**src/rtl/simon_pkg.sv**
```systemverilog
// Shared types for the Simon game datapath: colour index, scheduler state
// encoding and the colour-to-LED one-hot mapping.
package simon_pkg;

  typedef logic [1:0] color_t;

  typedef enum logic [2:0] {
    S_IDLE     = 3'd0,
    S_APPEND   = 3'd1,
    S_PLAY_ON  = 3'd2,
    S_PLAY_GAP = 3'd3,
    S_WAIT_IN  = 3'd4,
    S_LOST     = 3'd5,
    S_WON      = 3'd6
  } sched_state_t;

  function automatic logic [3:0] color_onehot(input color_t c);
    return 4'b0001 << c;
  endfunction

endpackage

```
**src/rtl/simon_seq_mem.sv**
```systemverilog
// Colour sequence storage: one synchronous write port, two asynchronous read
// ports (playback and input checking). No reset on the array.
module simon_seq_mem
  import simon_pkg::*;
#(
  parameter int MAX_LEN = 32,
  parameter int AW      = (MAX_LEN > 1) ? $clog2(MAX_LEN) : 1
) (
  input  logic          clk,
  input  logic          we,
  input  logic [AW-1:0] waddr,
  input  color_t        wdata,
  input  logic [AW-1:0] play_addr,
  output color_t        play_data,
  input  logic [AW-1:0] in_addr,
  output color_t        in_data
);

  color_t mem [MAX_LEN];

  always_ff @(posedge clk) begin
    if (we) mem[waddr] <= wdata;
  end

  assign play_data = mem[play_addr];
  assign in_data   = mem[in_addr];

endmodule

```
**src/rtl/simon_seq_sched.sv**
```systemverilog
// Simon sequence scheduler: grows the colour sequence, plays it back with
// fixed on/gap timing, then checks the player's presses against it.
module simon_seq_sched
  import simon_pkg::*;
#(
  parameter int MAX_LEN    = 32,
  parameter int ON_CYCLES  = 25_000_000,
  parameter int GAP_CYCLES = 12_500_000,
  parameter int LW         = $clog2(MAX_LEN + 1)
) (
  input  logic          clk,
  input  logic          rst,
  input  logic          new_game,
  input  logic          start_round,
  input  logic [1:0]    rand_color,
  input  logic [3:0]    btn_press,
  output logic [3:0]    play_led,
  output logic          sound,
  output logic          end_of_sequence,
  output logic          correct_input,
  output logic          wrong_input,
  output logic          round_done,
  output logic          game_won,
  output logic [LW-1:0] seq_len
);

  localparam int AW   = (MAX_LEN > 1) ? $clog2(MAX_LEN) : 1;
  localparam int MAXC = (ON_CYCLES > GAP_CYCLES) ? ON_CYCLES : GAP_CYCLES;
  localparam int CW   = (MAXC > 1) ? $clog2(MAXC) : 1;

  sched_state_t  state_q, state_d;
  logic [LW-1:0] seq_len_q, seq_len_d;
  logic [LW-1:0] play_idx_q, play_idx_d;
  logic [LW-1:0] in_idx_q, in_idx_d;
  logic [CW-1:0] cnt_q, cnt_d;
  color_t        color_q, color_d;
  logic [3:0]    play_led_q, play_led_d;
  logic          sound_q, sound_d;
  logic          eos_q, eos_d;
  logic          correct_q, correct_d;
  logic          wrong_q, wrong_d;
  logic          done_q, done_d;
  logic          won_q, won_d;
  logic          we;
  color_t        play_color, in_color, led_color;

  simon_seq_mem #(.MAX_LEN(MAX_LEN), .AW(AW)) u_mem (
    .clk       (clk),
    .we        (we),
    .waddr     (seq_len_q[AW-1:0]),
    .wdata     (color_q),
    .play_addr (play_idx_d[AW-1:0]),
    .play_data (play_color),
    .in_addr   (in_idx_q[AW-1:0]),
    .in_data   (in_color)
  );

  always_comb begin
    state_d    = state_q;
    seq_len_d  = seq_len_q;
    play_idx_d = play_idx_q;
    in_idx_d   = in_idx_q;
    cnt_d      = (cnt_q != '0) ? cnt_q - CW'(1) : cnt_q;
    color_d    = color_q;
    eos_d      = 1'b0;
    correct_d  = 1'b0;
    wrong_d    = 1'b0;
    done_d     = 1'b0;
    we         = 1'b0;
    unique case (state_q)
      S_IDLE: begin
        if (start_round && (seq_len_q < LW'(MAX_LEN))) begin
          state_d = S_APPEND;
          color_d = rand_color;
        end
      end
      S_APPEND: begin
        we         = 1'b1;
        seq_len_d  = seq_len_q + LW'(1);
        play_idx_d = '0;
        cnt_d      = CW'(ON_CYCLES - 1);
        state_d    = S_PLAY_ON;
      end
      S_PLAY_ON: begin
        if (cnt_q == '0) begin
          cnt_d   = CW'(GAP_CYCLES - 1);
          state_d = S_PLAY_GAP;
        end
      end
      S_PLAY_GAP: begin
        if (cnt_q == '0) begin
          if (play_idx_q == seq_len_q - LW'(1)) begin
            eos_d    = 1'b1;
            in_idx_d = '0;
            state_d  = S_WAIT_IN;
          end else begin
            play_idx_d = play_idx_q + LW'(1);
            cnt_d      = CW'(ON_CYCLES - 1);
            state_d    = S_PLAY_ON;
          end
        end
      end
      S_WAIT_IN: begin
        // Exact one-hot equality, so multi-bit presses always mismatch
        if (btn_press != 4'b0000) begin
          if (btn_press == color_onehot(in_color)) begin
            correct_d = 1'b1;
            if (in_idx_q == seq_len_q - LW'(1)) begin
              done_d  = 1'b1;
              state_d = (seq_len_q == LW'(MAX_LEN)) ? S_WON : S_IDLE;
            end else begin
              in_idx_d = in_idx_q + LW'(1);
            end
          end else begin
            wrong_d = 1'b1;
            state_d = S_LOST;
          end
        end
      end
      default: ;
    endcase
    if (new_game) begin
      state_d    = S_IDLE;
      seq_len_d  = '0;
      play_idx_d = '0;
      in_idx_d   = '0;
      cnt_d      = '0;
      eos_d      = 1'b0;
      correct_d  = 1'b0;
      wrong_d    = 1'b0;
      done_d     = 1'b0;
      we         = 1'b0;
    end
  end

  // Entry 0 is written during APPEND while it is already needed for the LED
  always_comb begin
    led_color  = (state_q == S_APPEND && play_idx_d == seq_len_q) ? color_q : play_color;
    play_led_d = (state_d == S_PLAY_ON) ? color_onehot(led_color) : 4'b0000;
    sound_d    = (play_led_d != 4'b0000);
    won_d      = (state_d == S_WON);
  end

  always_ff @(posedge clk) begin
    if (rst) begin
      state_q    <= S_IDLE;
      seq_len_q  <= '0;
      play_idx_q <= '0;
      in_idx_q   <= '0;
      cnt_q      <= '0;
      color_q    <= '0;
      play_led_q <= '0;
      sound_q    <= 1'b0;
      eos_q      <= 1'b0;
      correct_q  <= 1'b0;
      wrong_q    <= 1'b0;
      done_q     <= 1'b0;
      won_q      <= 1'b0;
    end else begin
      state_q    <= state_d;
      seq_len_q  <= seq_len_d;
      play_idx_q <= play_idx_d;
      in_idx_q   <= in_idx_d;
      cnt_q      <= cnt_d;
      color_q    <= color_d;
      play_led_q <= play_led_d;
      sound_q    <= sound_d;
      eos_q      <= eos_d;
      correct_q  <= correct_d;
      wrong_q    <= wrong_d;
      done_q     <= done_d;
      won_q      <= won_d;
    end
  end

  assign play_led        = play_led_q;
  assign sound           = sound_q;
  assign end_of_sequence = eos_q;
  assign correct_input   = correct_q;
  assign wrong_input     = wrong_q;
  assign round_done      = done_q;
  assign game_won        = won_q;
  assign seq_len         = seq_len_q;

endmodule

```
**config.mk**
```make
export PLATFORM = ihp-sg13g2
export DESIGN_NAME = simon_seq_sched
export DESIGN_NICKNAME = d
export VERILOG_FILES = /design/src/rtl/simon_pkg.sv /design/src/rtl/simon_seq_mem.sv /design/src/rtl/simon_seq_sched.sv
export SDC_FILE = /design/constraint.sdc
export NUM_CORES = 1
export LEC_CHECK = 0
export ABC_AREA = 1
export BUFFER_PORTS_ARGS = -buffer_cell sg13g2_buf_2
export CAP_MARGIN = 20
export CORE_MARGIN = 30
export CORE_UTILIZATION = 35
export DETAILED_ROUTE_END_ITERATION = 8
export GPL_TIMING_DRIVEN = 0
export PLACE_DENSITY_LB_ADDON = 0.15
export SLEW_MARGIN = 20
export SYNTH_ARGS = -nofsm -noshare
export SYNTH_HDL_FRONTEND = slang
export SYNTH_HIERARCHICAL = 1
export SYNTH_SLANG_ARGS = --single-unit
export TNS_END_PERCENT = 1
```
**constraint.sdc**
```tcl
create_clock -name clk -period 2.4 [get_ports clk]
set_input_delay 0.12 -clock clk [delete_from_list [all_inputs] [get_ports clk]]
set_output_delay 0.12 -clock clk [all_outputs]
set_load 0.03 [all_outputs]
```
Word level (Yosys, flattened, before mapping):

Memory sizes are Yosys's and may differ from the RTL's. A register that Yosys moved wholly into a read port is not among the register bits.
Index checks and enable logic that the tools add are counted.

* eq/ne operators: 16
* shift operators: 2
* mux-type cells: 37
* bitwise logic cells: 5
* magnitude comparators: 1
* add/sub/neg operators: 5
* reductions and logical operators: 14

Operators with widths (count)
* $mux W25: 4
* $pmux W25 S3: 1
* $mux W6: 8
* $mux W3: 9
* $logic_not A25 Y1: 1
* $reduce_bool A25 Y1: 1
* $sub A25 B1 Y25 const B: 1
* $pmux W6 S2: 2
* $add A6 B1 Y6 const B: 3
* $eq A6 B6 Y1: 3
* $pmux W3 S5: 1
* $mux W5: 2
* $ne A2 B2 Y1 const B: 5
* $eq A3 B2 Y1 const B: 3
* $mux W1: 8
* $reduce_bool A4 Y1: 2
* $reduce_or A4 Y1: 2
* $shl A1 B2 Y4 const A: 2
* $eq A3 B3 Y1 const B: 2
* $eq A6 B6 Y1 const B: 1
* $lt A6 B6 Y1 const B: 1
* $reduce_and A6 Y1: 1
* $sub A6 B1 Y6 const B: 1
* $not A1 Y1: 5
* other kinds (10): 11

* RAM bits: 64
* bits of input ports: 10
* output and inout port bits: 16
* bits in registers: 58
* word-level logic and storage cells: 94
* memories kept: 1

Memories
* u_mem.mem: words 32, bits a word 2, rd ports 2, clocked after Yosys merged registers in 1, wr ports 1, line simon_seq_mem.sv:19 `color_t mem [MAX_LEN];`

Longest topological paths before layout:

Gate-level depths: netlist of run 1.

* word-level depth: 12
* depth in mapped cells: 30
* mapped depth without buffers: 28

Hierarchy:

Netlist of run 1, hierarchy kept.

Modules (own cells, without submodules)
* simon_seq_mem: cells an instance 570, times used 1, area an instance 7518.9 um^2, sequential area each 3135.3 um^2
* simon_seq_sched: cells an instance 388, times used 1, area an instance 5695.4 um^2, sequential area each 2841.4 um^2

Least setup slack after synthesis of run 1:

OpenSTA, ideal clock, no wires.

* kind: reg-to-reg
* start: register cnt_q[0]
* end: register play_led_q[3] (netlist: play_led[3])
* stages on the path, launching flop included: 25
* setup slack: -0.216 ns
* path buffers: 3
* arrival: 2.493 ns
* required time: 2.277 ns
* period minus slack after synthesis: 2.616 ns
* library setup time: 0.123 ns
* cell sequence: dfrbpq_1 nor2_2 nand4_1 nor3_2 nand4_1 nor3_2 nand4_1 nor2_1 nand2_1 a221oi_1 buf_8 buf_8 buf_8 nand2_1 o21ai_1 nand2_1 nand3_1 nand3_1 nand2_1 nand2_1 nand2_1 inv_1 nand2_1 nand3_1 nor2_1

* elaborated cells between the ends (all ways): 15
* classes of those cells: eq/ne: 2; shift: 1; mux: 9; reduce/logical: 2; memory: 1

RTL lines
* start: declaration: line simon_seq_sched.sv:35 `logic [CW-1:0] cnt_q, cnt_d;`
* start signal: assignment: line simon_seq_sched.sv:164 `cnt_q <= cnt_d;`
* $logic_not A25 Y1: line simon_seq_sched.sv:91 `if (cnt_q == '0) begin`
* $mux W6: line simon_seq_sched.sv:91
* $pmux W6 S2: line simon_seq_sched.sv:70 `unique case (state_q)`
* $mux W6: line simon_seq_sched.sv:122 `if (new_game) begin`
* via play_idx_d[2]: line simon_seq_sched.sv:33 `logic [LW-1:0] play_idx_q, play_idx_d;`
* $mem_v2 Z32 W2
* via play_color[0]: line simon_seq_sched.sv:45 `color_t play_color, in_color, led_color;`
* $mux W2: line simon_seq_sched.sv:138 `led_color = (state_q == S_APPEND && play_idx_d == seq_len_q) ? color_q : play_color;`
* $shl A1 B2 Y4: line simon_pkg.sv:18 `return 4'b0001 << c;`
* $mux W4: line simon_seq_sched.sv:139 `play_led_d = (state_d == S_PLAY_ON) ? color_onehot(led_color) : 4'b0000;`
* end signal: assignment: line simon_seq_sched.sv:166 `play_led_q <= play_led_d;`
* end: declaration: line simon_seq_sched.sv:37 `logic [3:0] play_led_q, play_led_d;`

The timed path passes the listed nets, and every way through them passes these cells.
A chain may end at the register's enable or synchronous reset.

Final worst setup path of run 1:

* start: register seq_len_q[1] (netlist: seq_len[1])
* end: register play_led_q[3] (netlist: play_led[3])

* longest elaborated chain between the ends: 11
* elaborated cells between the ends (all ways): 26
* classes of those cells: add/sub: 1; order compare: 1; eq/ne: 5; shift: 1; mux: 15; reduce/logical: 2; memory: 1

Ends and longest elaborated chain
* start: declaration: line simon_seq_sched.sv:32 `logic [LW-1:0] seq_len_q, seq_len_d;`
* start signal: assignment: line simon_seq_sched.sv:161 `seq_len_q <= seq_len_d;`
* branches (longest 10 deep; another with $sub A6 B1 Y6)
* $mux W4 (*): line simon_seq_sched.sv:139

Mark *: on every way between the ends.

==> results of run 1 <==
[registers in the layout (all words and copies together) (netlist names), 2 cells and up]
register / cells
play_led: 4
u_mem/mem: 64
cnt_q: 25
play_idx_q: 6
color_q: 2
state_q: 3
seq_len: 6
in_idx_q: 6
[cells in the mapped netlist]
| cell | n | area share [%] |
|---|---|---|
| nor3_1 | 12 | 0.82 |
| xnor2_1 | 21 | 2.3 |
| nor4_1 | 2 | 0.16 |
| buf_8 | 14 | 2.5 |
| nand2b_1 | 13 | 0.89 |
| buf_2 | 4 | 0.27 |
| nand4_1 | 9 | 0.74 |
| nor2_2 | 3 | 0.25 |
| a21o_1 | 2 | 0.19 |
| inv_1 | 73 | 3.0 |
| nand3b_1 | 1 | 0.096 |
| and2_1 | 6 | 0.41 |
| nor2_1 | 48 | 2.6 |
| dfrbpq_1 | 122 | 45 |
| nor3_2 | 16 | 2.0 |
| a21oi_2 | 1 | 0.11 |
| a21oi_1 | 34 | 2.3 |
| nand2_1 | 297 | 16 |
| nand3_1 | 111 | 7.6 |
| nor2b_1 | 10 | 0.69 |
| inv_2 | 7 | 0.38 |
| nand2_2 | 25 | 2.1 |
| buf_4 | 3 | 0.33 |
| inv_4 | 3 | 0.25 |
| o21ai_1 | 101 | 6.9 |
| tiehi | 2 | 0.11 |
| a221oi_1 | 1 | 0.11 |
| inv_8 | 1 | 0.14 |
| buf_1 | 11 | 0.60 |
| xor2_1 | 4 | 0.44 |
| a22oi_1 | 1 | 0.082 |
[placed cells by master (no fill, tap or decap), drive strengths merged, types with 2 or more instances in the layout]
master and instances:
nand2b 13, buf 268, xor2 4, nor2b 10, tiehi 122, nor2 51
o21ai 101, nand3 111, a21oi 35, inv 90, nand2 322, dfrbpq 122
xnor2 21, nor4 2, dlygate4sd3 3, nor3 28, nand4 9, a21o 2
and2 6
[metrics by stage]
step,total power [µW],instances
6_report,7050,1323
4_1_cts,6960,1317
3_5_place_dp,3800,1139
5_1_grt,7330,1323
2_1_floorplan,3610,1078
3_3_place_gp,3790,1103
[cells by family after synthesis]
family                 count (synthesis)  share of synthesized area, %
other                                  2                         0.110
AO/OA/AOI/OAI                        140                          9.76
XOR/XNOR                              25                          2.75
flip-flops                           122                          45.2
AND/OR/NAND/NOR                      553                          34.7
buffers and inverters                116                          7.48
[timing repair]
action,4_1_cts,5_1_grt
endpoints found under the hold margin,7,0
pin swaps,32,24
hold buffers,3,0
resized for setup,92,35
setup endpoints to repair,42,99
setup buffers,123,13
[area by class of cell]
cell class / instances / share of cell area [%]
clock buffer: 49 / 8.52
inverter: 84 / 3.05
multi-input combinational: 718 / 36.2
buffer: 31 / 2.82
sequential: 122 / 34.0
tie: 122 / 5.02
timing repair buffer: 191 / 10.2
clock inverter: 6 / 0.185
[per-layer routing]
layer | share of wire, % | routed length (µm)
Metal2 | 52 | 17100
Metal5 | 0.11 | 36
Metal4 | 4.3 | 1420
Metal3 | 44 | 14400
[final timing paths]
kind	startpoint	to	slack [ps]	cells past startpoint
max	seq_len[1]$_SDFFE_PP0P_	play_led[3]$_SDFF_PP0_	-450	29
min	new_game	sound$_SDFF_PP0_	40	3
max reg2reg	seq_len[1]$_SDFFE_PP0P_	play_led[3]$_SDFF_PP0_	-450	29
min reg2reg	u_mem/mem[10][1]$_DFFE_PP_	u_mem/mem[10][1]$_DFFE_PP_	290	2
[critical path: cells and delay by family (launching register included)]
family,cells,cell delay (ps)
and+or+nand+nor,9,1030
DFF,1,190
xor gates and xnor gates,2,210
AOI/OAI and AO/OA,1,140
buffers and inverters,17,1150
[power breakdown]
group,internal [µW],switching [µW]
Combinational,556,663
Sequential,2960,66.2
Clock,1980,825
==> impl_metrics.json, run 1 <==
{
  "grt_pass1_vias": 7213,
  "worstSkewPairLatency_ps": 370,
  "fmax_mhz": 351,
  "tightest_slew_ps": 602,
  "seq_area_um2": 5990,
  "dp_slack_ps": -1640,
  "ys_types": 31,
  "wl_per_cell_um": 24.9,
  "use_metal3_pct": 10.8,
  "slew_headroom_pct": 76.0,
  "critPathRequiredTime_ps": 2640,
  "grt_use_metal4_pct": 0.159,
  "grt_use_total_pct": 6.75,
  "hold_viol": 0,
  "dieArea_um2": 64700,
  "cts-root-buf": "buf_8",
  "ys_seq_area_share_pct": 45.2,
  "finalSetupViolations": 21,
  "coreArea_um2": 37400,
  "grt-ovfl-total": 0,
  "worst_slack_ps": -452,
  "ys_seq_elements": 122,
  "vias": 7322,
  "drt-pass1-iter-count": 5,
  "powerDensity_nw_per_um2": 400,
  "path_class": "flip-flop to flip-flop",
  "num_rows": 51,
  "design_area_um2": 17600,
  "dieHeight_um": 254,
  "cts_made_buffers": 49,
  "synthCells": 958,
  "maxCapViolCount": 0,
  "antenna_left": 0,
  "drc": 0,
  "grt_first_pass_wirelength_mm": 50.0,
  "syn_to_final_growth_pct": 33.5,
  "p_leak_uw": 1.32,
  "clkSlewWorstSetupHoldPaths_ps": 20,
  "initial_core_util_pct": 35.3,
  "status": "finished, violations left",
  "post-route-util_pct": 47.2,
  "setup_tns_ps": -5520,
  "post-dp-hpwl_mm": 23.5,
  "clockBufferDepth": 3,
  "violations": "max-fanout violations, negative setup slack",
  "hold_slack_ps": 44.6,
  "n_fill_cell": 2298,
  "fin_crit_ps": 2850,
  "rsz0062_at_grt": "yes",
  "cts_tree": "done",
  "drv_fanout": 1,
  "drt_iter0_markers": 434,
  "placed_area_um2": 14600,
  "yosysWarningCount": 4,
  "fin_crit_sh_pct": 119,
  "diodes": 0,
  "hold_class": "input pin to flip-flop",
  "cts.sinks": 122,
  "maxSlewViolCount": 0,
  "antenna_found_initial": 0,
  "fp.dieW_um": 254,
  "cp_slowest_cell": "dfrbpq_2",
  "nWellTaps": 0,
  "metal2_usage_pct": 16.7,
  "globalplace.congestion": 0.468,
  "critPathCaptureType": "flip-flop",
  "routed_via_density": 5.53,
  "ioPinCount": 26,
  "drive_gt1_share_pct": 18.6,
  "h-tree-depth": 5,
  "critPathLaunchType": "flip-flop",
  "portBuffers": 25,
  "critPathArrivalTime_ps": 3090,
  "busiest_layer": "Metal2",
  "cp_common_cell": "buf_1",
  "fin_skew_ps": 8.73,
  "multi_input_area_um2": 6390,
  "drt_wl_total_mm": 32.9,
  "fin_nets": 1329,
  "peakVddDrop_v": 0.00868,
  "syn_area_um2": 13200,
  "postSynthAreaPerCell_um2": 13.8,
  "max_stage_delay_ps": 190,
  "cp_max_fo": 3,
  "grt_start_max_net_pins": 17
}
Power figures use the tool's default switching activity.
==> run 2, diff against run 1 <==
--- a/config.mk
+++ b/config.mk
@@ -18,4 +18,4 @@
 export SYNTH_HDL_FRONTEND = slang
 export SYNTH_HIERARCHICAL = 1
 export SYNTH_SLANG_ARGS = --single-unit
-export TNS_END_PERCENT = 1
+export TNS_END_PERCENT = 20
==> run 2 against run 1 <==
Effect of this change:
- critical path type unchanged
- non-clock buffer count decreased by 18
- wire length is 0.78% lower
- clock skew barely moved
- the run still ends with max-fanout violations, negative setup slack unresolved
- critical path depth grew 1
==> impl_metrics.json, run 2 (same netlist as run 1, synthesis figures left out) <==
{
  "status": "finished, violations left",
  "violations": "max-fanout violations, negative setup slack",
  "clkSlewWorstSetupHoldPaths_ps": 20,
  "routed_via_density": 5.48,
  "maxCapViolCount": 0,
  "finalSetupViolations": 8,
  "hold_slack_ps": 46.5,
  "drive_gt1_share_pct": 18.7,
  "wl_metal4_mm": 1.10,
  "fp.dieW_um": 254,
  "cts-root-buf": "buf_8",
  "pwr-share-comb_pct": 16.6,
  "critPathArrivalTime_ps": 3070,
  "drt-pass1-iter-count": 4,
  "drv_fanout": 1,
  "antenna_left": 0,
  "switchingPower_uw": 1530,
  "dieHeight_um": 254,
  "hold_class": "input pin to flip-flop",
  "grt_first_pass_wirelength_mm": 50.0,
  "regToRegStartpoint": "cnt_q[0]$_SDFF_PP0_",
  "worstHoldPathCells": 4,
  "ff2ff_setup_slack_ps": -420,
  "dieArea_um2": 64700,
  "setup_tns_ps": -2170,
  "r2r_cells": 30,
  "cp_max_fo": 8,
  "path_class": "flip-flop to flip-flop",
  "fin_skew_ps": 8.67,
  "final_common_cell": "nand2_1",
  "grt-ovfl-total": 0,
  "globalplace.congestion": 0.468,
  "worst_slack_ps": -425,
  "hp-start": "new_game",
  "grt_start_max_net_pins": 17,
  "initial_core_util_pct": 35.3,
  "fin_crit_sh_pct": 118,
  "critPathRequiredTime_ps": 2640,
  "post-dp-hpwl_mm": 23.5,
  "syn_to_final_growth_pct": 33.7,
  "cp_slowest_cell": "dfrbpq_2",
  "portBuffers": 25,
  "reg.largest.list": "u_mem/mem: 64 flops, cnt_q: 25 flops",
  "peakVddDrop_v": 0.0129,
  "wl_metal2_mm": 17.2,
  "clockBufferDepth": 3,
  "wl_per_cell_um": 25.0,
  "critPathCaptureType": "flip-flop",
  "drt_iter0_markers": 445,
  "p_int_uw": 5460,
  "cts_made_buffers": 49,
  "ioPinCount": 26,
  "tightest_slew_ps": 622,
  "metal3_length_mm": 14.3,
  "slew_headroom_pct": 75.2,
  "cts.sinks": 122,
  "largest-register": "u_mem/mem",
  "maxSlewViolCount": 0,
  "cts_tree": "done",
  "pwr-share-seq_pct": 43.2,
  "p_leak_uw": 1.33,
  "max_stage_delay_ps": 180,
  "critPathLaunchType": "flip-flop",
  "num_rows": 51,
  "post-route-util_pct": 47.3,
  "nWellTaps": 0,
  "diodes": 0,
  "switching_share_pct": 21.9,
  "pwr-share-clk_pct": 40.1,
  "drt_wl_total_mm": 32.6,
  "powerDensity_nw_per_um2": 396,
  "antenna_found_initial": 0,
  "fmax_mhz": 354,
  "layout_common_cells": "nand2_1 (277), tiehi (122), buf_1 (119), dfrbpq_1 (114), nand3_1 (111)",
  "grt_use_total_pct": 6.75,
  "r2r_end": "play_led[3]$_SDFF_PP0_",
  "rsz0062_at_grt": "yes",
  "fin_nets": 1311,
  "hold_end": "play_idx_q[1]$_SDFF_PP0_",
  "fin_crit_ps": 2820,
  "vias": 7155,
  "coreArea_um2": 37400,
  "hold_viol": 0,
  "h-tree-depth": 5,
  "grt_pass1_vias": 7213,
  "drc": 0,
  "worstSkewPairLatency_ps": 370,
  "largest_register_ffs": 64,
  "cp_common_cell": "nand2_2"
}
==> run 2: changes by cell type in the layout (fill, tap and decap cells not counted), sizes merged <==
cell | before | now
buf | 268 | 250
==> run 2: power groups by stage <==
stage	Clock (µW)	Combinational (µW)	Sequential [µW]
floorplan	0	586	3030
global placement	0	745	3040
detailed placement	0	757	3040
CTS	2840	1100	3020
global route	2950	1310	3030
finish	2800	1160	3020
==> run 2: how the worst max path moves through the flow <==
stage                        endpoint  cells after the start                start  slack (ps)
2_1_floorplan  play_led[3]$_SDFF_PP0_                     24  cnt_q[0]$_SDFF_PP0_        -220
3_3_place_gp   play_led[3]$_SDFF_PP0_                     23  cnt_q[0]$_SDFF_PP0_       -1140
3_5_place_dp   play_led[1]$_SDFF_PP0_                     26  cnt_q[0]$_SDFF_PP0_       -1640
4_1_cts        play_led[3]$_SDFF_PP0_                     29  cnt_q[1]$_SDFF_PP0_        -350
5_1_grt        play_led[3]$_SDFF_PP0_                     30  cnt_q[1]$_SDFF_PP0_        -700
6_report       play_led[3]$_SDFF_PP0_                     30  cnt_q[0]$_SDFF_PP0_        -420
==> run 2: timing repair <==
| action | in CTS | in global routing |
|---|---|---|
| hold buffers | 3 | 0 |
| gates cloned | 0 | 0 |
| pin swaps | 32 | 35 |
| hold endpoints to repair | 7 | 0 |
| resized for setup | 92 | 50 |
| setup buffers | 123 | 22 |
| setup endpoints to repair | 42 | 99 |
==> run 2: cell type report <==
| type | instances | area (µm²) |
|---|---|---|
| Timing Repair Buffer | 174 | 1810 |
| Clock buffer | 49 | 1500 |
| Clock inverter | 6 | 32.7 |
| Tie cell | 122 | 885 |
| Sequential cell | 122 | 5990 |
| Buffer | 30 | 501 |
| Fill cell | 2295 | 19700 |
| Multi-Input combinational cell | 718 | 6400 |
| Inverter | 84 | 544 |
==> run 2: through the flow <==
step           cell area, µm²  setup WS, ps  power [µW]  instances
2_1_floorplan           14100          -216        3610       1078
3_3_place_gp            14300         -1140        3790       1103
3_5_place_dp            14600         -1640        3800       1139
4_1_cts                 17500          -352        6960       1317
5_1_grt                 17700          -704        7290       1305
6_report                17700          -425        6990       1305
==> run 2: layer usage <==
layer	global-route usage [%]	share of wire [%]	vias up
Metal1	-	-	3793
Metal2	16.7	53	3200
Metal3	10.8	44	160
Metal4	0.159	3.4	2
Metal5	0	0.061	-
==> run 2: worst max-delay path: cells and delay by family, from the launching register on <==
family	cells	cell delay [ps]
buffers and inverters	10	960
and+or+nand+nor	18	1340
DFF	1	180
AOI/OAI and AO/OA	2	200
==> run 3, diff against run 2 <==
--- a/config.mk
+++ b/config.mk
@@ -5,7 +5,6 @@
 export SDC_FILE = /design/constraint.sdc
 export NUM_CORES = 1
 export LEC_CHECK = 0
-export ABC_AREA = 1
 export BUFFER_PORTS_ARGS = -buffer_cell sg13g2_buf_2
 export CAP_MARGIN = 20
 export CORE_MARGIN = 30
==> run 3 against run 2 <==
Effect of this change:
- the run still ends with max-fanout violations, negative setup slack unresolved
- critical path depth decreased by 10
- non-clock buffer count decreased by 45
- sequential power increased by 3%
- count of clock-buffer cells in the layout unchanged
- total power increased by 0.73%
- wire length decreased by 11%
- critical path type unchanged
==> impl_metrics.json, run 3 <==
{
  "cts-root-buf": "buf_8",
  "r2r_cells": 20,
  "grt_start_max_net_pins": 17,
  "tightest_slew_ps": 807,
  "dominantRegCellSynth": "dfrbpq_1",
  "finalSetupViolations": 7,
  "largest_register_ffs": 64,
  "ys_seq_elements": 122,
  "yosysWarningCount": 4,
  "grt_use_total_pct": 6.03,
  "regToRegStartpoint": "cnt_q[3]$_SDFF_PP0_",
  "worstSkewPairLatency_ps": 370,
  "peakVddDrop_v": 0.0126,
  "rsz0062_at_grt": "yes",
  "hold_end": "color_q[1]$_SDFFE_PP0P_",
  "grt-ovfl-total": 0,
  "maxSlewViolCount": 0,
  "final_common_cell": "tiehi",
  "busiest_layer": "Metal2",
  "cts_made_buffers": 49,
  "synthCells": 703,
  "setup_tns_ps": -2080,
  "fin_nets": 1004,
  "worst_slack_ps": -338,
  "drt_wl_total_mm": 29.2,
  "antenna_left": 0,
  "num_rows": 51,
  "ys_types": 42,
  "grt_first_pass_wirelength_mm": 43.8,
  "clockBufferDepth": 3,
  "slew_headroom_pct": 67.8,
  "post-dp-hpwl_mm": 21.4,
  "design_area_um2": 17000,
  "path_class": "flip-flop to flip-flop",
  "wl_metal2_mm": 15.9,
  "yosysTopAreaCell": "dfrbpq_1",
  "ff2ff_setup_slack_ps": -340,
  "critPathRequiredTime_ps": 2650,
  "antenna_found_initial": 0,
  "ys_seq_area_share_pct": 45.2,
  "critPathCaptureType": "flip-flop",
  "nWellTaps": 0,
  "drc": 0,
  "grt_pass1_vias": 6103,
  "reg.largest.list": "u_mem/mem: 64 flops, cnt_q: 25 flops",
  "portBuffers": 24,
  "wl_per_cell_um": 29.2,
  "critPathLaunchType": "flip-flop",
  "pwr-share-clk_pct": 39.7,
  "largest-register": "u_mem/mem",
  "p_int_uw": 5560,
  "coreArea_um2": 37400,
  "globalplace.congestion": 0.479,
  "synth_commonest_cells": "dfrbpq_1 (122), nor2_1 (84), mux2_1 (83)",
  "pwr-share-seq_pct": 44.0,
  "cp_max_fo": 7,
  "layout_common_cells": "tiehi (122), dfrbpq_1 (111), mux2_1 (83), buf_1 (82), nor2_1 (81)",
  "powerDensity_nw_per_um2": 415,
  "violations": "max-fanout violations, negative setup slack",
  "synth_top_area_share_pct": 45.2,
  "wl_metal4_um": 986,
  "clkSlewWorstSetupHoldPaths_ps": 20,
  "stdcell_count": 998,
  "ys_top_cells_by_area": "dfrbpq_1 (45%), mux2_1 (11%), nor2_1 (4.6%), mux2_2 (3.9%), mux4_1 (3.5%)",
  "fin_crit_ps": 2740,
  "hp-start": "rand_color[1]",
  "ioPinCount": 26,
  "r2r_end": "play_led[2]$_SDFF_PP0_",
  "hold_class": "input pin to flip-flop",
  "status": "finished, violations left",
  "synth.most_common_cell": "dfrbpq_1",
  "drt-pass1-iter-count": 4,
  "syn_area_um2": 13200,
  "pwr-share-comb_pct": 16.3,
  "switchingPower_uw": 1480,
  "drv_fanout": 1,
  "drive_gt1_share_pct": 20.4,
  "worstHoldPathCells": 3,
  "post-route-util_pct": 45.4,
  "hold_viol": 0,
  "maxCapViolCount": 0,
  "critPathArrivalTime_ps": 2990,
  "use_metal3_pct": 9.32,
  "switching_share_pct": 21.1,
  "grt_use_metal4_pct": 0.186,
  "fin_crit_sh_pct": 114,
  "dieHeight_um": 254,
  "fmax_mhz": 365,
  "routed_via_density": 5.77,
  "fin_skew_ps": 5.52,
  "syn_to_final_growth_pct": 28.3,
  "drt_iter0_markers": 226,
  "dieArea_um2": 64700,
  "cts.sinks": 122,
  "metal2_usage_pct": 15.3,
  "p_leak_uw": 1.38,
  "vias": 5759,
  "postSynthAreaPerCell_um2": 18.8,
  "metal3_length_mm": 12.3,
  "fp.dieW_um": 254,
  "h-tree-depth": 5,
  "initial_core_util_pct": 35.4,
  "place_inst": 878,
  "placed_area_um2": 14600,
  "cts_tree": "done",
  "diodes": 0
}
run 3: cell types whose count changed after synthesis, sizes merged, moves of 23 or more:
cell / before / now
o21ai: 101 / 36
mux2: 0 / 109
nor2b: 10 / 44
nand2: 322 / 25
inv: 84 / 16
nor4: 2 / 25
nand3: 111 / 16
nor2: 51 / 89
run 3: final cells by class:
type / instances / area (µm²)
flip-flops and latches: 122 / 6000
clock inverters: 6 / 32.7
clock buffers: 49 / 1500
repair buffers: 121 / 1170
tie cells: 122 / 885
multi-input cells: 524 / 6670
fillers: 2252 / 20400
inverters: 16 / 87.1
plain buffers: 38 / 608
run 3: cell families (layout without fill, tap and decap cells):
logic type / count (synthesis) / count (layout) / share of synthesized area, %
compound gates: 75 / 75 / 5.56
xor+xnor: 44 / 44 / 4.83
buf+inv: 55 / 230 / 5.11
flops: 122 / 122 / 45.2
mux: 121 / 121 / 18.8
other cells: 2 / 122 / 0.110
simple gates: 284 / 284 / 20.4
run 3: per-layer routing:
layer / vias to the layer above / part of all wire, %
Metal1: 3045 / -
Metal2: 2609 / 55
Metal3: 105 / 42
Metal4: 0 / 3.4
Metal5: - / 0
run 3: timing repair:
action	4_1_cts	5_1_grt
hold buffers	2	0
endpoints found under the hold margin	3	0
cloned	0	0
setup endpoints to repair	15	15
setup buffers	58	9
pin swaps	27	7
gates resized for setup	45	16
run 3: power groups by stage:
stage	clock network, µW	registers (µW)	logic (µW)
6_report	2800	3100	1140
5_1_grt	2960	3120	1260
4_1_cts	2840	3100	1060
3_5_place_dp	0	3120	929
3_3_place_gp	0	3120	919
2_1_floorplan	0	3100	753
run 3: how the worst max path moves through the flow:
stage               slack (ps)  cells past startpoint                 from                      to
floorplan                    1                     15  cnt_q[0]$_SDFF_PP0_  play_led[1]$_SDFF_PP0_
CTS                       -270                     19  cnt_q[3]$_SDFF_PP0_  play_led[2]$_SDFF_PP0_
global route              -490                     20  cnt_q[3]$_SDFF_PP0_  play_led[2]$_SDFF_PP0_
finish                    -340                     20  cnt_q[3]$_SDFF_PP0_  play_led[2]$_SDFF_PP0_
global placement          -650                     14  cnt_q[0]$_SDFF_PP0_  play_led[2]$_SDFF_PP0_
detailed placement        -950                     16  cnt_q[0]$_SDFF_PP0_  play_led[2]$_SDFF_PP0_
run 3: critical path, cell delays in order (launching register included):
cell,delay [ps]
dfrbpq_2,180
or4_2,260
nor4_2,90
buf_2,130
buf_8,80
nand3_1,120
buf_2,120
or2_1,120
buf_2,90
o21ai_1,120
a21oi_2,120
buf_16,100
buf_16,70
buf_16,70
mux4_1,200
a22oi_1,160
a22oi_1,150
buf_2,120
nand2b_1,60
o21ai_1,110
nor2b_1,120
run 3: stage by stage:
stage	setup slack, ps	power [µW]	hold WS [ps]
final	-338	7040	24.2
after global routing	-493	7340	10.4
after CTS	-269	7000	10.3
after detailed placement	-954	4050	303
after floorplan	1.24	3850	179
after global placement	-651	4040	303
